## config.mk

```make
export PLATFORM = ihp-sg13g2
export DESIGN_NAME = x2050lad_arb
export DESIGN_NICKNAME = d
export VERILOG_FILES = /design/src/rtl/x2050lad_arb.sv
export SDC_FILE = /design/constraint.sdc
export NUM_CORES = 1
export LEC_CHECK = 0
export BUFFER_PORTS_ARGS = -buffer_cell sg13g2_buf_2
export CAP_MARGIN = 40
export CELL_PAD_IN_SITES_DETAIL_PLACEMENT = 0
export CELL_PAD_IN_SITES_GLOBAL_PLACEMENT = 2
export CORE_ASPECT_RATIO = 1.2
export CORE_MARGIN = 20
export CORE_UTILIZATION = 32
export CTS_CLUSTER_SIZE = 5
export DETAILED_ROUTE_END_ITERATION = 16
export GPL_TIMING_DRIVEN = 1
export PLACE_DENSITY_LB_ADDON = 0.1
export SLEW_MARGIN = 10
export SYNTH_ARGS = -nofsm -noshare
export SYNTH_HDL_FRONTEND = slang
export SYNTH_SLANG_ARGS = --single-unit
```

## constraint.sdc

```tcl
create_clock -name clk -period 1.15 [get_ports clk]
set_input_delay 0.0575 -clock clk [delete_from_list [all_inputs] [get_ports clk]]
set_output_delay 0.0575 -clock clk [all_outputs]
set_load 0.005 [all_outputs]
```

## src/rtl/x2050lad_arb.sv

```systemverilog
// x2050lad_arb: shares the L-register adder-input gate between the CPU microprogram and the
// multiplexor channel; registers the winning op's gate controls and returns xg/xin two cycles later.
module x2050lad_arb #(
   parameter int unsigned CH_MAX   = 3,
   parameter int unsigned LOCK_MAX = 8
) (
   input  logic        clk,
   input  logic        rst,
   input  logic        i_cpu_valid,
   output logic        o_cpu_ready,
   input  logic        i_cpu_io_mode,
   input  logic [2:0]  i_cpu_lx,
   input  logic        i_cpu_tc,
   input  logic [3:0]  i_cpu_e,
   input  logic        i_ch_valid,
   output logic        o_ch_ready,
   input  logic [2:0]  i_ch_lx,
   input  logic        i_ch_tc,
   input  logic [3:0]  i_ch_e,
   input  logic [1:0]  i_ch_ioreg,
   input  logic        i_ch_lock,
   output logic        o_lad_io_mode,
   output logic [2:0]  o_lad_lx,
   output logic        o_lad_tc,
   output logic [3:0]  o_lad_e,
   output logic [1:0]  o_lad_ioreg,
   input  logic [31:0] i_lad_xg,
   input  logic [31:0] i_lad_xin,
   output logic        o_res_valid,
   output logic        o_res_owner,
   output logic [31:0] o_res_xg,
   output logic [31:0] o_res_xin,
   output logic        o_lock_err
);

   localparam logic [3:0] STREAK_MAX = 4'(CH_MAX);
   localparam logic [7:0] LOCK_TMO   = 8'(LOCK_MAX);

   typedef enum logic {UNLOCKED = 1'b0, LOCKED = 1'b1} lock_state_e;

   typedef struct packed {
      logic       io_mode;
      logic [2:0] lx;
      logic       tc;
      logic [3:0] e;
      logic [1:0] ioreg;
   } lad_ctl_t;

   lock_state_e state_q, state_d;
   logic [3:0]  streak_q, streak_d;
   logic [7:0]  lock_cnt_q, lock_cnt_d;
   logic        lock_err_q, lock_err_d;
   lad_ctl_t    ctl_q, ctl_d;
   logic [1:0]  vld_pipe_q, vld_pipe_d;
   logic [1:0]  own_pipe_q, own_pipe_d;
   logic [31:0] res_xg_q, res_xg_d;
   logic [31:0] res_xin_q, res_xin_d;
   logic        cpu_xfer, ch_xfer;

   // Grant: lock first, then starvation override, then channel priority.
   always_comb begin
      cpu_xfer = 1'b0;
      ch_xfer  = 1'b0;
      if (!rst) begin
         if (state_q == LOCKED)
            ch_xfer = i_ch_valid;
         else if (streak_q == STREAK_MAX && i_cpu_valid)
            cpu_xfer = 1'b1;
         else if (i_ch_valid)
            ch_xfer = 1'b1;
         else
            cpu_xfer = i_cpu_valid;
      end
   end

   assign o_cpu_ready = cpu_xfer;
   assign o_ch_ready  = ch_xfer;

   always_comb begin
      state_d    = state_q;
      streak_d   = streak_q;
      lock_cnt_d = lock_cnt_q;
      lock_err_d = 1'b0;
      if (state_q == LOCKED) begin
         // A channel transfer beats a timeout landing in the same cycle.
         if (ch_xfer) begin
            lock_cnt_d = '0;
            state_d    = i_ch_lock ? LOCKED : UNLOCKED;
         end else if (lock_cnt_q == LOCK_TMO) begin
            lock_cnt_d = '0;
            state_d    = UNLOCKED;
            lock_err_d = 1'b1;
         end else begin
            lock_cnt_d = lock_cnt_q + 8'd1;
         end
      end else begin
         if (ch_xfer && i_ch_lock) begin
            state_d    = LOCKED;
            lock_cnt_d = '0;
         end
         if (!i_cpu_valid || cpu_xfer)
            streak_d = '0;
         else if (ch_xfer)
            streak_d = streak_q + 4'd1;
      end
   end

   // ioreg is only ever written by the channel; CPU io-mode ops read the channel's value.
   always_comb begin
      ctl_d         = '0;
      ctl_d.ioreg   = ctl_q.ioreg;
      if (cpu_xfer) begin
         ctl_d.io_mode = i_cpu_io_mode;
         ctl_d.lx      = i_cpu_lx;
         ctl_d.tc      = i_cpu_tc;
         ctl_d.e       = i_cpu_e;
      end else if (ch_xfer) begin
         ctl_d.io_mode = 1'b1;
         ctl_d.lx      = i_ch_lx;
         ctl_d.tc      = i_ch_tc;
         ctl_d.e       = i_ch_e;
         ctl_d.ioreg   = i_ch_ioreg;
      end
   end

   always_comb begin
      vld_pipe_d = {vld_pipe_q[0], cpu_xfer | ch_xfer};
      own_pipe_d = {own_pipe_q[0], ch_xfer};
      res_xg_d   = vld_pipe_q[0] ? i_lad_xg  : res_xg_q;
      res_xin_d  = vld_pipe_q[0] ? i_lad_xin : res_xin_q;
   end

   always_ff @(posedge clk) begin
      if (rst) begin
         state_q    <= UNLOCKED;
         streak_q   <= '0;
         lock_cnt_q <= '0;
         lock_err_q <= 1'b0;
         ctl_q      <= '0;
         vld_pipe_q <= '0;
         own_pipe_q <= '0;
         res_xg_q   <= '0;
         res_xin_q  <= '0;
      end else begin
         state_q    <= state_d;
         streak_q   <= streak_d;
         lock_cnt_q <= lock_cnt_d;
         lock_err_q <= lock_err_d;
         ctl_q      <= ctl_d;
         vld_pipe_q <= vld_pipe_d;
         own_pipe_q <= own_pipe_d;
         res_xg_q   <= res_xg_d;
         res_xin_q  <= res_xin_d;
      end
   end

   assign o_lad_io_mode = ctl_q.io_mode;
   assign o_lad_lx      = ctl_q.lx;
   assign o_lad_tc      = ctl_q.tc;
   assign o_lad_e       = ctl_q.e;
   assign o_lad_ioreg   = ctl_q.ioreg;
   assign o_res_valid   = vld_pipe_q[1];
   assign o_res_owner   = own_pipe_q[1];
   assign o_res_xg      = res_xg_q;
   assign o_res_xin     = res_xin_q;
   assign o_lock_err    = lock_err_q;

endmodule

```

## ihp-sg13g2_excerpts/config.mk

```make
# Excerpt of ihp-sg13g2/config.mk
# The design's config.mk overrides what is set with ?=.
export DONT_USE_CELLS += \
sg13g2_lgcp_1 \
sg13g2_sighold \
sg13g2_slgcp_1 \
sg13g2_dfrbp_2
export MIN_ROUTING_LAYER    ?= Metal2
export MAX_ROUTING_LAYER    ?= Metal5
```

## ihp-sg13g2_excerpts/tech.lef

```lef
# Excerpt of ihp-sg13g2/lef/sg13g2_tech.lef
LAYER Metal1
  TYPE ROUTING ;
  DIRECTION HORIZONTAL ;
  PITCH 0.42 ;
  WIDTH 0.16 ;
END Metal1
LAYER Metal2
  TYPE ROUTING ;
  DIRECTION VERTICAL ;
  PITCH 0.48 ;
  WIDTH 0.20 ;
END Metal2
LAYER Metal3
  TYPE ROUTING ;
  DIRECTION HORIZONTAL ;
  PITCH 0.42 ;
  WIDTH 0.20 ;
END Metal3
LAYER Metal4
  TYPE ROUTING ;
  DIRECTION VERTICAL ;
  PITCH 0.48 ;
  WIDTH 0.20 ;
END Metal4
LAYER Metal5
  TYPE ROUTING ;
  DIRECTION HORIZONTAL ;
  PITCH 0.42 ;
  WIDTH 0.20 ;
END Metal5
# Excerpt of ihp-sg13g2/lef/sg13g2_stdcell.lef
SITE CoreSite
  CLASS CORE ;
  SIZE 0.48 BY 3.78 ;
END CoreSite
```

## ihp-sg13g2_excerpts/setRC.tcl

```tcl
# Excerpt of ihp-sg13g2/setRC.tcl
# Resistance in kohm and capacitance in pF, per um of wire. Final timing uses extracted values instead.
set_layer_rc -layer Metal2 -resistance 2.53519E-03 -capacitance 1.69121E-04
set_layer_rc -layer Metal3 -resistance 1.54329E-03 -capacitance 1.82832E-04
set_layer_rc -layer Metal4 -resistance 6.31424E-04 -capacitance 1.66454E-04
set_layer_rc -layer Metal5 -resistance 6.84051E-04 -capacitance 8.57431E-05
set_wire_rc -signal -resistance 2.07259E-03 -capacitance 1.73072E-04
set_wire_rc -clock -resistance 2.48603E-03 -capacitance 1.44812E-04
```

## ihp-sg13g2_excerpts/cells.lib

```liberty
/* Parts of the Liberty data used for synthesis and timing (excerpt, values as in the source).
   Cells: for some kinds of gate, the type with the most total area after synthesis of run 1. Some
   cells of the worst setup path after synthesis of run 1 are included. Delay tables are given for
   some arcs of that path. Other cells, attributes and tables are omitted. */
/* ihp-sg13g2/lib/sg13g2_stdcell_typ_1p20V_25C.lib */
library (sg13g2_stdcell_typ_1p20V_25C) {
  delay_model : table_lookup;
  capacitive_load_unit (1,pf);
  leakage_power_unit : "1pW";
  time_unit : "1ns";
  voltage_unit : "1V";
  input_threshold_pct_fall : 50;
  input_threshold_pct_rise : 50;
  nom_temperature : 25;
  nom_voltage : 1.2;
  output_threshold_pct_fall : 50;
  output_threshold_pct_rise : 50;
  slew_lower_threshold_pct_fall : 20;
  slew_lower_threshold_pct_rise : 20;
  slew_upper_threshold_pct_fall : 80;
  slew_upper_threshold_pct_rise : 80;
  operating_conditions (sg13g2_stdcell_typ_1p20V_25C) {
    process : 1;
    temperature : 25;
    voltage : 1.2;
  }
  lu_table_template (TIMING_DELAY_7x7ds1) {
    variable_1 : input_net_transition;
    variable_2 : total_output_net_capacitance;
  }
  cell (sg13g2_a21oi_1) {
    area : 9.072;
    cell_leakage_power : 114.477;
    pin (Y) {
      direction : "output";
      function : "!((A1*A2)+B1)";
    }
    pin (A1) {
      direction : "input";
      capacitance : 0.00301392;
    }
    pin (A2) {
      direction : "input";
      capacitance : 0.00304949;
    }
    pin (B1) {
      direction : "input";
      capacitance : 0.00287829;
    }
  }
  cell (sg13g2_buf_4) {
    area : 14.5152;
    pin (X) {
      direction : "output";
      function : "A";
      timing () {
        related_pin : "A";
        timing_sense : positive_unate;
        timing_type : combinational;
        cell_fall (TIMING_DELAY_7x7ds1) {
          index_1 ("0.0186, 0.0966, 0.174, 0.3294, 0.6408, 1.263, 2.5074");
          index_2 ("0.001, 0.0936, 0.156, 0.2592, 0.432, 0.72, 1.2");
          values ( \
            "0.0624446, 0.126646, 0.162059, 0.219971, 0.3164, 0.47678, 0.744084", \
            "0.0998451, 0.165055, 0.200625, 0.258456, 0.354944, 0.515315, 0.782426", \
            "0.124525, 0.191821, 0.227359, 0.285247, 0.381483, 0.541902, 0.809068", \
            "0.159644, 0.231784, 0.267445, 0.325087, 0.421314, 0.581694, 0.848629", \
            "0.206049, 0.287523, 0.324136, 0.381138, 0.476863, 0.636349, 0.903047", \
            "0.260422, 0.356317, 0.393672, 0.451581, 0.546171, 0.704788, 0.970741", \
            "0.316414, 0.433542, 0.476436, 0.536923, 0.632485, 0.792146, 1.05667" \
          );
        }
      }
    }
    pin (A) {
      direction : "input";
      capacitance : 0.00370215;
    }
  }
  cell (sg13g2_dfrbpq_1) {
    area : 48.9888;
    cell_leakage_power : 510.516;
    pin (Q) {
      direction : "output";
      function : "IQ";
    }
    pin (CLK) {
      direction : "input";
      capacitance : 0.00276968;
    }
    pin (D) {
      direction : "input";
      capacitance : 0.00141962;
    }
    pin (RESET_B) {
      direction : "input";
      capacitance : 0.00508666;
    }
    ff (IQ,IQN) {
      clear : "RESET_B'";
      clocked_on : "CLK";
      next_state : "D";
    }
  }
  cell (sg13g2_nand2_2) {
    area : 10.8864;
    pin (Y) {
      direction : "output";
      function : "!(A*B)";
      timing () {
        related_pin : "A";
        timing_sense : negative_unate;
        timing_type : combinational;
        cell_fall (TIMING_DELAY_7x7ds1) {
          index_1 ("0.0186, 0.0966, 0.174, 0.3294, 0.6408, 1.263, 2.5074");
          index_2 ("0.001, 0.0468, 0.078, 0.1296, 0.216, 0.36, 0.6");
          values ( \
            "0.027759, 0.128487, 0.194985, 0.3049, 0.488909, 0.795165, 1.30555", \
            "0.0486642, 0.169885, 0.237191, 0.347275, 0.531201, 0.837848, 1.34838", \
            "0.0604594, 0.205843, 0.277278, 0.388975, 0.572965, 0.879277, 1.39052", \
            "0.0763355, 0.262417, 0.345925, 0.467489, 0.655471, 0.962134, 1.4726", \
            "0.099341, 0.346731, 0.452737, 0.598365, 0.809961, 1.12933, 1.64114", \
            "0.131764, 0.467953, 0.607116, 0.796369, 1.05556, 1.42464, 1.97195", \
            "0.178595, 0.631576, 0.82412, 1.07624, 1.41814, 1.88283, 2.53313" \
          );
        }
      }
    }
    pin (A) {
      direction : "input";
      capacitance : 0.00559162;
    }
    pin (B) {
      direction : "input";
      capacitance : 0.00571313;
    }
  }
  cell (sg13g2_nand2b_1) {
    area : 9.072;
    cell_leakage_power : 128.618;
    pin (Y) {
      direction : "output";
      function : "!(!A_N*B)";
    }
    pin (A_N) {
      direction : "input";
      capacitance : 0.00224218;
    }
    pin (B) {
      direction : "input";
      capacitance : 0.00302537;
    }
  }
  cell (sg13g2_o21ai_1) {
    area : 9.072;
    cell_leakage_power : 126.64;
    pin (Y) {
      direction : "output";
      function : "!((A1+A2)*B1)";
    }
    pin (A1) {
      direction : "input";
      capacitance : 0.00337155;
    }
    pin (A2) {
      direction : "input";
      capacitance : 0.0033406;
    }
    pin (B1) {
      direction : "input";
      capacitance : 0.00320963;
    }
  }
}
```

* The excerpt's cells in the synthesized netlist of run 1
Cells by type:
- dfrbpq_1 | count 93, area of all instances 4556.0 um2
- a21oi_1 | count 75, area of all instances 680.4 um2
- nand2b_1 | count 66, area of all instances 598.8 um2
- o21ai_1 | count 20, area of all instances 181.4 um2
- buf_4 | count 4, area of all instances 58.1 um2
- nand2_2 | count 2, area of all instances 21.8 um2
- other types (26) | count 184, area of all instances 1564.0 um2
- all cells | count 444, area of all instances 7660.4 um2

* Slew, load and delay along the worst setup path after synthesis of run 1
OpenSTA, ideal clock, no wires.
Start of the path: path type register -> register, clock arrival at the launching flip-flop 0.0000 ns
Arcs:
- dfrbpq_1 | timing arc CLK->Q, transitions rise->rise, slew at the input 0.0000 ns, load 0.0160 pF, cell delay 0.1911 ns
- nand2_2 | timing arc A->Y, transitions rise->fall, slew at the input 0.0749 ns, load 0.0167 pF, cell delay 0.0824 ns
- or4_1 | timing arc C->X, transitions fall->fall, slew at the input 0.0692 ns, load 0.0036 pF, cell delay 0.1928 ns
- buf_4 | timing arc A->X, transitions fall->fall, slew at the input 0.0439 ns, load 0.0283 pF, cell delay 0.0936 ns
- nand2_2 | timing arc B->Y, transitions fall->rise, slew at the input 0.0370 ns, load 0.0258 pF, cell delay 0.0683 ns
- mux2_1 | timing arc S->X, transitions rise->fall, slew at the input 0.0678 ns, load 0.0014 pF, cell delay 0.1609 ns
At the end point: arrival 0.7891 ns, data required time 1.0283 ns, setup slack 0.2392 ns

==> results.md, run 1 <==
* Peak supply drop at 17.3 mV
* Skew final at 0.00349 ns
* Power Density at 694 nW/um^2
* Status: finished, violations left
* Worst min path class: in2reg
* Drt wl/cell at 22.4 microns
* Worst hold slack at 0.0497 ns
* Minimum clock period at 1.07 ns
* GR Util All Layers at 6.71%
* TritonRoute pass-1 iters at 6
* WL final at 18900 microns
* Fill count at 1361
* Violated checks: fanout limit
* Slowest cell delay on critical path at 0.41 ns
* Yosys reg bits at 93
* Remaining Overflow, GRT at 0
* # IOs at 168
* Largest net degree at the start of global routing at 17
* Die Ht at 209 microns
* Register area at 4560 sq um
* Vias/cell at 4.75
* # diodes at 0
* First-pass GRT wire length at 28700 microns
* Post-Syn Area at 7660 sq um
* CTS buffer count at 17
* WP data arrival at 1.24 ns
* Multi-input gate area at 2730 sq um
* Main synth FF type: dfrbpq_1
* Share of layout cells above drive strength 1 at 23.7%
* Gate Count Post-Synth at 444
* Tot Pwr at 8.49 mW
* Post-Place Setup Slack at 0.162 ns
* Critical Path RT at 1.31 ns
* Setup crit start kind: register
* Synthesized area per cell at 17.3 sq um
* Vias in the first global route at 4237
* CTS max path bufs at 2
* Crit path max fanout at 5
* Via count at 3998
* Antenna violations before repair at 0
* Final HPWL DP at 14600 microns
* Synth warnings at 1
* Cell Rows at 44
* Core Box Area at 23400 sq um
* CTS tree: done
* Final GP Congestion at 0.585
* P&R area growth vs syn at 59.9%
* Clock sinks at 93
* H-tree depth at 4
* RSZ-0062 raised after global routing: yes
* # Taps at 0
* Nets@finish at 928
* Max Cap Violations at 0
* Period utilisation layout at 93.4%
* Slew @ Worst Pin at 0.238 ns
* Clock Latency Late Sink at 0.29 ns
* Slew margin rel. at 90.5%
* Crit path buf inv count at 2
* Fmax at 931 MHz
* Die width at 181 microns
* Clock root cell: buf_8
* Share of the yosys chip area belonging to registers at 59.5%
* Fin. max-slew vios at 0
* # setup viols final at 0
* Post-synthesis cell type count at 32
* Most common cell after layout, fill and taps aside: buf_2
* Die footprint at 38000 sq um
* Most frequent cells in the layout: buf_2 (171), tiehi (93), dfrbpq_1 (92)
* Delay-heaviest family, CP: buffers and inverters
* Final Hold Fails at 0
* 1st-iter DRT viols at 103
* Starting Density at 32.7%
* Worst-path clk slew at 0.03 ns
* Crit path kind: reg2reg
* Sum of negative setup slack at 0 ns
* CP max stage cell: dlygate4sd3_1
* Max-fanout violation count at 1
* DRC Markers at 0
* Cell chain of the critical path: nand2_2 > buf_1 > nand3_1 > dlygate4sd3_1 > a21oi_1
* IO buf count at 167
* Placed insts at 725
* Finished Layout Cells at 841
* Crit. End Element: register
* Final ANT Viol Nets at 0
* P_leak at 778 nW
* Post-route setup slack at 0.0754 ns
==> cell families (layout without fill, tap and decap cells) <==
family	Yosys count	after routing	share of synthesized area (%)
buffers and inverters	49	354	4.81
and+or+nand+nor	195	195	22.1
AOI/OAI and AO/OA	100	100	12.1
DFF	93	93	59.5
muxes	5	5	1.18
xor gates and xnor gates	1	1	0.189
other	1	93	0.0947
==> cell type report <==
class,count,share of cell area [%]
Inverter,20,0.889
Clock buffer,17,6.12
Multi-Input combinational cell,301,22.3
Clock inverter,3,0.133
Timing Repair Buffer,314,27.8
Sequential cell,93,37.2
Tie cell,93,5.51
==> what timing repair did <==
item                                   in CTS  in global routing
pin swaps                                   1                  3
resized for setup                           1                  1
endpoints found under the hold margin      77                  0
setup buffers                               1                 10
gates cloned                                0                  0
setup endpoints to repair                   1                  2
hold buffers                               86                  0
==> worst min-delay path, stage by stage <==
cell and delay [ns]:
buf_2 0.08, buf_4 0.13, a21oi_1 0.04
==> worst paths after layout <==
check	from	end	slack, ns	cells past startpoint
hold / removal	rst	lock_cnt_q[4]	0.05	3
setup / recovery	streak_q[0]	streak_q[1]	0.08	5
setup reg to reg	streak_q[0]	streak_q[1]	0.08	5
hold reg to reg	own_pipe_q[0]	own_pipe_q[1]	0.26	1
==> layer usage <==
| metal | wire [microns] | GRT usage, % | vias to the layer above | share of wire (%) |
|---|---|---|---|---|
| Metal5 | 0 | 0 | - | 0 |
| Metal4 | 145 | 0 | 0 | 0.77 |
| Metal3 | 7730 | 9.90 | 16 | 41 |
| Metal2 | 11000 | 17.8 | 1731 | 58 |
| Metal1 | - | - | 2251 | - |
==> synth_stat cells, types with 4 or more instances <==
cell type | count | area share, %
mux2_1 | 5 | 1.2
nor2b_1 | 7 | 0.83
nand2b_1 | 66 | 7.8
nand2_1 | 72 | 6.8
buf_1 | 22 | 2.1
dfrbpq_1 | 93 | 59
nor3_1 | 4 | 0.47
nand3_1 | 21 | 2.5
a21oi_1 | 75 | 8.9
buf_4 | 4 | 0.76
o21ai_1 | 20 | 2.4
inv_1 | 20 | 1.4
nor2_1 | 7 | 0.66
==> where the power goes <==
group | switching, mW | internal [mW] | total (mW)
clock network | 0.979 | 2.09 | 3.07
registers | 0.0562 | 4.58 | 4.63
logic | 0.323 | 0.470 | 0.792
==> flip-flops by register name (all words and copies together), names as in the netlist, 2 cells and up <==
| signal | count |
|---|---|
| o_lad_ioreg | 2 |
| o_lad_e | 4 |
| streak_q | 4 |
| o_lad_lx | 3 |
| vld_pipe_q | 2 |
| lock_cnt_q | 8 |
| o_res_xin | 32 |
| own_pipe_q | 2 |
| o_res_xg | 32 |
==> stage by stage <==
| stage | utilization (%) | instance area [sq um] |
|---|---|---|
| floorplan | - | 8330 |
| global placement | 42.8 | 10000 |
| detailed placement | 42.8 | 10000 |
| CTS | 52.1 | 12200 |
| global route | 52.4 | 12200 |
| finish | 52.4 | 12200 |
No activity file was read; power rests on OpenSTA's default activity.
==> run 2: changes to the inputs <==
ABC_AREA = 1   (was unset)
CORE_UTILIZATION = 31   (was 32)
==> run 2 against run 1 <==
Effect of this change: the flow still finishes with violations (fanout limit); sequential cell count unchanged; core utilization increased by 0.087 points; largest cell class unchanged; critical path depth increased by 3; fmax decreased by 1.9%.
==> results.md, run 2 <==
* Hold Path Sink: streak_q[0]
* Vias in the first global route at 4164
* Cell chain of the critical path: inv_1 > nor2b_2 > nand2_1 > nand2_2 > nand2_2 > buf_8 > inv_1 > buf_2
* Final Hold Fails at 0
* Post-synthesis cell type count at 25
* Period utilisation layout at 95.3%
* Post-Place Setup Slack at 0.111 ns
* 1st-iter DRT viols at 102
* Synthesized area per cell at 16.7 sq um
* Top post-synthesis cells by area: dfrbpq_1 (62%), a21oi_1 (9.6%), o21ai_1 (9.3%), inv_1 (6.6%), nand2_1 (3.3%)
* Crit path buf inv count at 4
* Worst reg2reg startpoint: lock_cnt_q[2]
* # Taps at 0
* Yosys reg bits at 93
* Reg-to-reg slack, setup at 0.11 ns
* Most common cell after layout, fill and taps aside: buf_2
* Minimum clock period at 1.10 ns
* Crit path kind: reg2out
* Antenna violations before repair at 0
* Drt wl/cell at 21.9 microns
* FF-to-FF path depth at 7
* RSZ-0062 raised after global routing: yes
* Worst min path class: in2reg
* # diodes at 0
* Top-count cell post-synth: dfrbpq_1
* Final GP Congestion at 0.598
* Die width at 181 microns
* Worst Hold Depth at 5
* Die footprint at 37700 sq um
* Remaining Overflow, GRT at 0
* Crit path max fanout at 6
* Clock sinks at 93
* Gate Count Post-Synth at 440
* CP max stage cell: dfrbpq_1
* Sum of negative setup slack at 0 ns
* CP Launch Point: streak_q[2]
* Nets@finish at 922
* Max-fanout violation count at 1
* Cell Rows at 43
* RR Endpoint: lock_cnt_q[7]
* Power Density at 717 nW/um^2
* Core Box Area at 22800 sq um
* CTS buffer count at 17
* Commonest cells in the synthesized netlist: dfrbpq_1 (93), inv_1 (89), a21oi_1 (78)
* Slew @ Worst Pin at 0.208 ns
* Final core occ at 52.4%
* Most frequent cells in the layout: buf_2 (167), tiehi (93), inv_1 (92)
* Synth warnings at 1
* CTS max path bufs at 2
* Die Ht at 209 microns
* Slowest cell delay on critical path at 0.19 ns
* Skew final at 0.00528 ns
* CTS tree: done
* Fmax at 913 MHz
* Peak supply drop at 12.0 mV
* Main synth FF type: dfrbpq_1
* Via count at 3857
* Largest net degree at the start of global routing at 17
* Tot Pwr at 8.56 mW
* Share of the yosys chip area belonging to registers at 62.0%
* P&R area growth vs syn at 62.6%
* DRC Markers at 0
* Hold path startpoint: i_cpu_valid
* Final HPWL DP at 14000 microns
* Finished Layout Cells at 835
* Fill count at 1295
* Worst hold slack at 0.0921 ns
* Finished Cell Area at 11900 sq um
* Clock Latency Late Sink at 0.30 ns
* Max Cap Violations at 0
* IO buf count at 167
* Vias/cell at 4.62
* Violated checks: fanout limit
* Delay-heaviest family, CP: simple AND/OR/NAND/NOR gates
* Post-route setup slack at 0.0546 ns
* Fin. max-slew vios at 0
* Final ANT Viol Nets at 0
* # IOs at 168
* TritonRoute pass-1 iters at 4
* Crit. End Element: output port
* Critical Path RT at 1.09 ns
* WP data arrival at 1.04 ns
* Clock root cell: buf_8
* Placed insts at 722
* # setup viols final at 0
* Worst-path clk slew at 0.03 ns
* Share of layout cells above drive strength 1 at 24.0%
* Status: finished, violations left
* Synth top area share at 62.0%
* Setup crit start kind: register
* Post-Syn Area at 7350 sq um
* Area after DPL at 9680 sq um
* Cell depth of the worst setup path at 8
* Area leader, netlist: dfrbpq_1
* GR Util All Layers at 6.57%
* WL final at 18300 microns
* Starting Density at 32.2%
* First-pass GRT wire length at 27400 microns
* Slew margin rel. at 91.7%
* H-tree depth at 4
* P_leak at 766 nW
-- run 2: changes by cell type after synthesis, sizes merged, moves of 3 or more --
| cell | delta |
|---|---|
| buf | -3 |
| inv | +71 |
| mux2 | -5 |
| nand2 | -37 |
| nand2b | -66 |
| nand3 | -15 |
| nor2 | +6 |
| nor2b | -4 |
| nor3 | -4 |
| o21ai | +55 |
| or4 | -3 |
| xnor2 | +3 |
| xor2 | +3 |
-- run 2: how the worst max path moves through the flow --
stage,slack (ns),to
after global routing,-0.04,o_cpu_ready
after detailed placement,0.11,lock_cnt_q[7]
after CTS,0.004,o_cpu_ready
final,0.05,o_cpu_ready
after global placement,0.13,lock_cnt_q[7]
after floorplan,0.22,lock_cnt_q[7]
-- run 2: cell type report --
class,count,area (sq um),area share (%)
tie cells,93,675,5.65
inverters,91,503,4.21
repair buffers,309,3370,28.2
flip-flops and latches,93,4560,38.2
clock buffers,17,749,6.27
clock inverters,3,16.3,0.137
multi-input cells,229,2080,17.4
-- run 2: metal layers --
| layer | vias to the layer above | track usage (%) | share of wire [%] | wire length, microns |
|---|---|---|---|---|
| Metal5 | - | 0 | 0 | 0 |
| Metal4 | 0 | 0 | 0.32 | 58 |
| Metal3 | 14 | 10.6 | 44 | 7990 |
| Metal2 | 1662 | 16.4 | 56 | 10300 |
| Metal1 | 2181 | - | - | - |
-- run 2: cells by family (layout without fill, tap and decap cells) --
kind of cell / after synthesis / in the layout / share of synthesized area [%]
DFF: 93 / 93 / 62.0
and+or+nand+nor: 68 / 68 / 7.73
buffers and inverters: 117 / 420 / 9.71
other: 1 / 93 / 0.0988
xor gates and xnor gates: 7 / 7 / 1.38
AOI/OAI and AO/OA: 154 / 154 / 19.1
-- run 2: what timing repair did --
action | 4_1_cts | 5_1_grt
endpoints found under the hold margin | 80 | 0
hold buffers | 85 | 0
setup buffers | 0 | 8
resized for setup | 3 | 6
pin swaps | 0 | 1
cloned | 0 | 0
endpoints found under the setup margin | 2 | 3
-- run 2: worst register-to-register path, stage by stage, from the launching register on --
cell and delay [ns]:
dfrbpq_1 0.22, nand3_1 0.15, nor2_2 0.09, nand2_1 0.12
nor3_2 0.11, nand2_1 0.07, a21oi_1 0.07, nor2b_1 0.10
-- run 2: power breakdown --
part	internal [mW]	switching [mW]
combinational	0.442	0.362
clock	2.09	0.972
sequential	4.63	0.0675
total	7.16	1.40
==> run 3: changes to the inputs <==
==> constraint.sdc (replaced) <==
create_clock -name clk -period 1.15 [get_ports clk]
set_input_delay 0.23 -clock clk [delete_from_list [all_inputs] [get_ports clk]]
set_output_delay 0.23 -clock clk [all_outputs]
set_load 0.005 [all_outputs]
==> run 3 against run 2 <==
Effect of this change: the run still ends with fanout limit unresolved; sequential cell count did not move; register-to-register slack got worse by 0.02 ns; sequential power barely moved; clock-buffer cell count did not move; non-clock buffer count fell by 78; global-route usage fell by 0.24 points; cell count fell by 9.3%; combinational power fell by 22%; fmax fell by 3.5%; critical path depth fell by 1; first-iteration DRC count rose by 46%; highest routed layer unchanged.
==> results.md, run 3 (synthesis gave the netlist of run 2 again) <==
* Crit. End Element: output port
* # IOs at 168
* TritonRoute pass-1 iters at 4
* H-tree depth at 4
* Die footprint at 37700 sq um
* Worst-path clk slew at 0.03 ns
* Tot Pwr at 8.40 mW
* Final HPWL DP at 14500 microns
* Fin. max-slew vios at 0
* WP data arrival at 0.90 ns
* Crit path buf inv count at 3
* Worst hold slack at 0.0941 ns
* Skew final at 0.0118 ns
* Max-fanout violation count at 1
* Fmax at 881 MHz
* CTS tree: done
* Slowest cell delay on critical path at 0.18 ns
* Power Density at 789 nW/um^2
* P_leak at 811 nW
* DRC Markers at 0
* P&R area growth vs syn at 45.1%
* # setup viols final at 0
* Die Ht at 209 microns
* Via count at 3523
* Most common cell after layout, fill and taps aside: buf_2
* Largest net degree at the start of global routing at 17
* Minimum clock period at 1.13 ns
* Top cell by count, worst path: nand2_2
* Max Cap Violations at 0
* GR Util All Layers at 6.33%
* Reg-to-reg slack, setup at 0.09 ns
* Remaining Overflow, GRT at 0
* Slew @ Worst Pin at 0.210 ns
* Drt wl/cell at 23.1 microns
* Final ANT Viol Nets at 0
* WL final at 17500 microns
* Slew margin rel. at 91.6%
* IO buf count at 167
* 1st-iter DRT viols at 149
* Hold Buf Count CTS at 0
* Worst min path class: in2reg
* CTS max path bufs at 2
* CP max stage cell: dfrbpq_2
* CTS buffer count at 17
* Delay-heaviest family, CP: simple AND/OR/NAND/NOR gates
* Final Hold Fails at 0
* Status: finished, violations left
* Clock Latency Late Sink at 0.30 ns
* Critical Path RT at 0.92 ns
* Nets@finish at 844
* Vias/cell at 4.65
* Final GP Congestion at 0.597
* # diodes at 0
* Crit path max fanout at 2
* Crit path kind: reg2out
* Vias in the first global route at 3694
* Die width at 181 microns
* # Taps at 0
* Setup crit start kind: register
* Clock root cell: buf_8
* Share of layout cells above drive strength 1 at 28.3%
* Violated checks: fanout limit
* Clock sinks at 93
* Cell chain of the critical path: inv_2 > nor2b_2 > nand2_2 > nand2_2 > nand2_2 > inv_2 > buf_2
* Most frequent cells in the layout: buf_2 (172), tiehi (93), dfrbpq_1 (90)
* Cell Rows at 43
* First-pass GRT wire length at 25900 microns
* Peak supply drop at 17.2 mV
* Starting Density at 32.2%
* Antenna violations before repair at 0
* Core Box Area at 22800 sq um
* RSZ-0062 raised after global routing: yes
* Period utilisation layout at 98.7%
run 3: worst register-to-register path: cells and delay by family (launching register included):
kind	cells	stage delay [ns]
AND/OR/NAND/NOR	6	0.56
flip-flops	1	0.20
buffers and inverters	1	0.10
AO/OA/AOI/OAI	1	0.07
run 3: stage by stage:
step | worst slack (ns) | instance area (sq um) | instances | utilization, % | TNS (ns)
after floorplan | 0.208 | 8010 | 532 | - | 0
after global placement | 0.0674 | 9730 | 722 | 42.7 | 0
after detailed placement | 0.00980 | 9740 | 723 | 42.8 | 0
after CTS | 0.000523 | 10600 | 756 | 46.7 | 0
after global routing | -0.0920 | 10700 | 757 | 46.8 | -0.147
final | 0.0153 | 10700 | 757 | 46.8 | 0
run 3: where the power goes:
group	switching (mW)	internal [mW]
Clock	0.988	2.09
Sequential	0.0681	4.63
Combinational	0.333	0.296
Total	1.39	7.01
run 3: layer usage:
metal   GRT usage, %  wire (microns)
Metal4             0              38
Metal2          15.8            9650
Metal5             0               0
Metal3          10.2            7780
run 3: final timing paths:
| check | start | end | cells after the start |
|---|---|---|---|
| min | i_ch_tc | o_lad_tc | 3 |
| max | streak_q[2] | o_cpu_ready | 7 |
| min reg2reg | own_pipe_q[0] | own_pipe_q[1] | 1 |
| max reg2reg | streak_q[3] | streak_q[0] | 8 |
run 3: final cells by class:
cell class,count,area (sq um)
clock buffer,17,749
sequential,93,4560
inverter,91,512
tie,93,675
timing repair buffer,231,2060
fill,1423,12100
clock inverter,3,16.3
multi-input combinational,229,2080
run 3: what timing repair did:
item                       in CTS  in global routing
resized for setup              10                  3
hold endpoints to repair        0                  0
setup buffers                  13                  3
setup endpoints to repair       2                 11
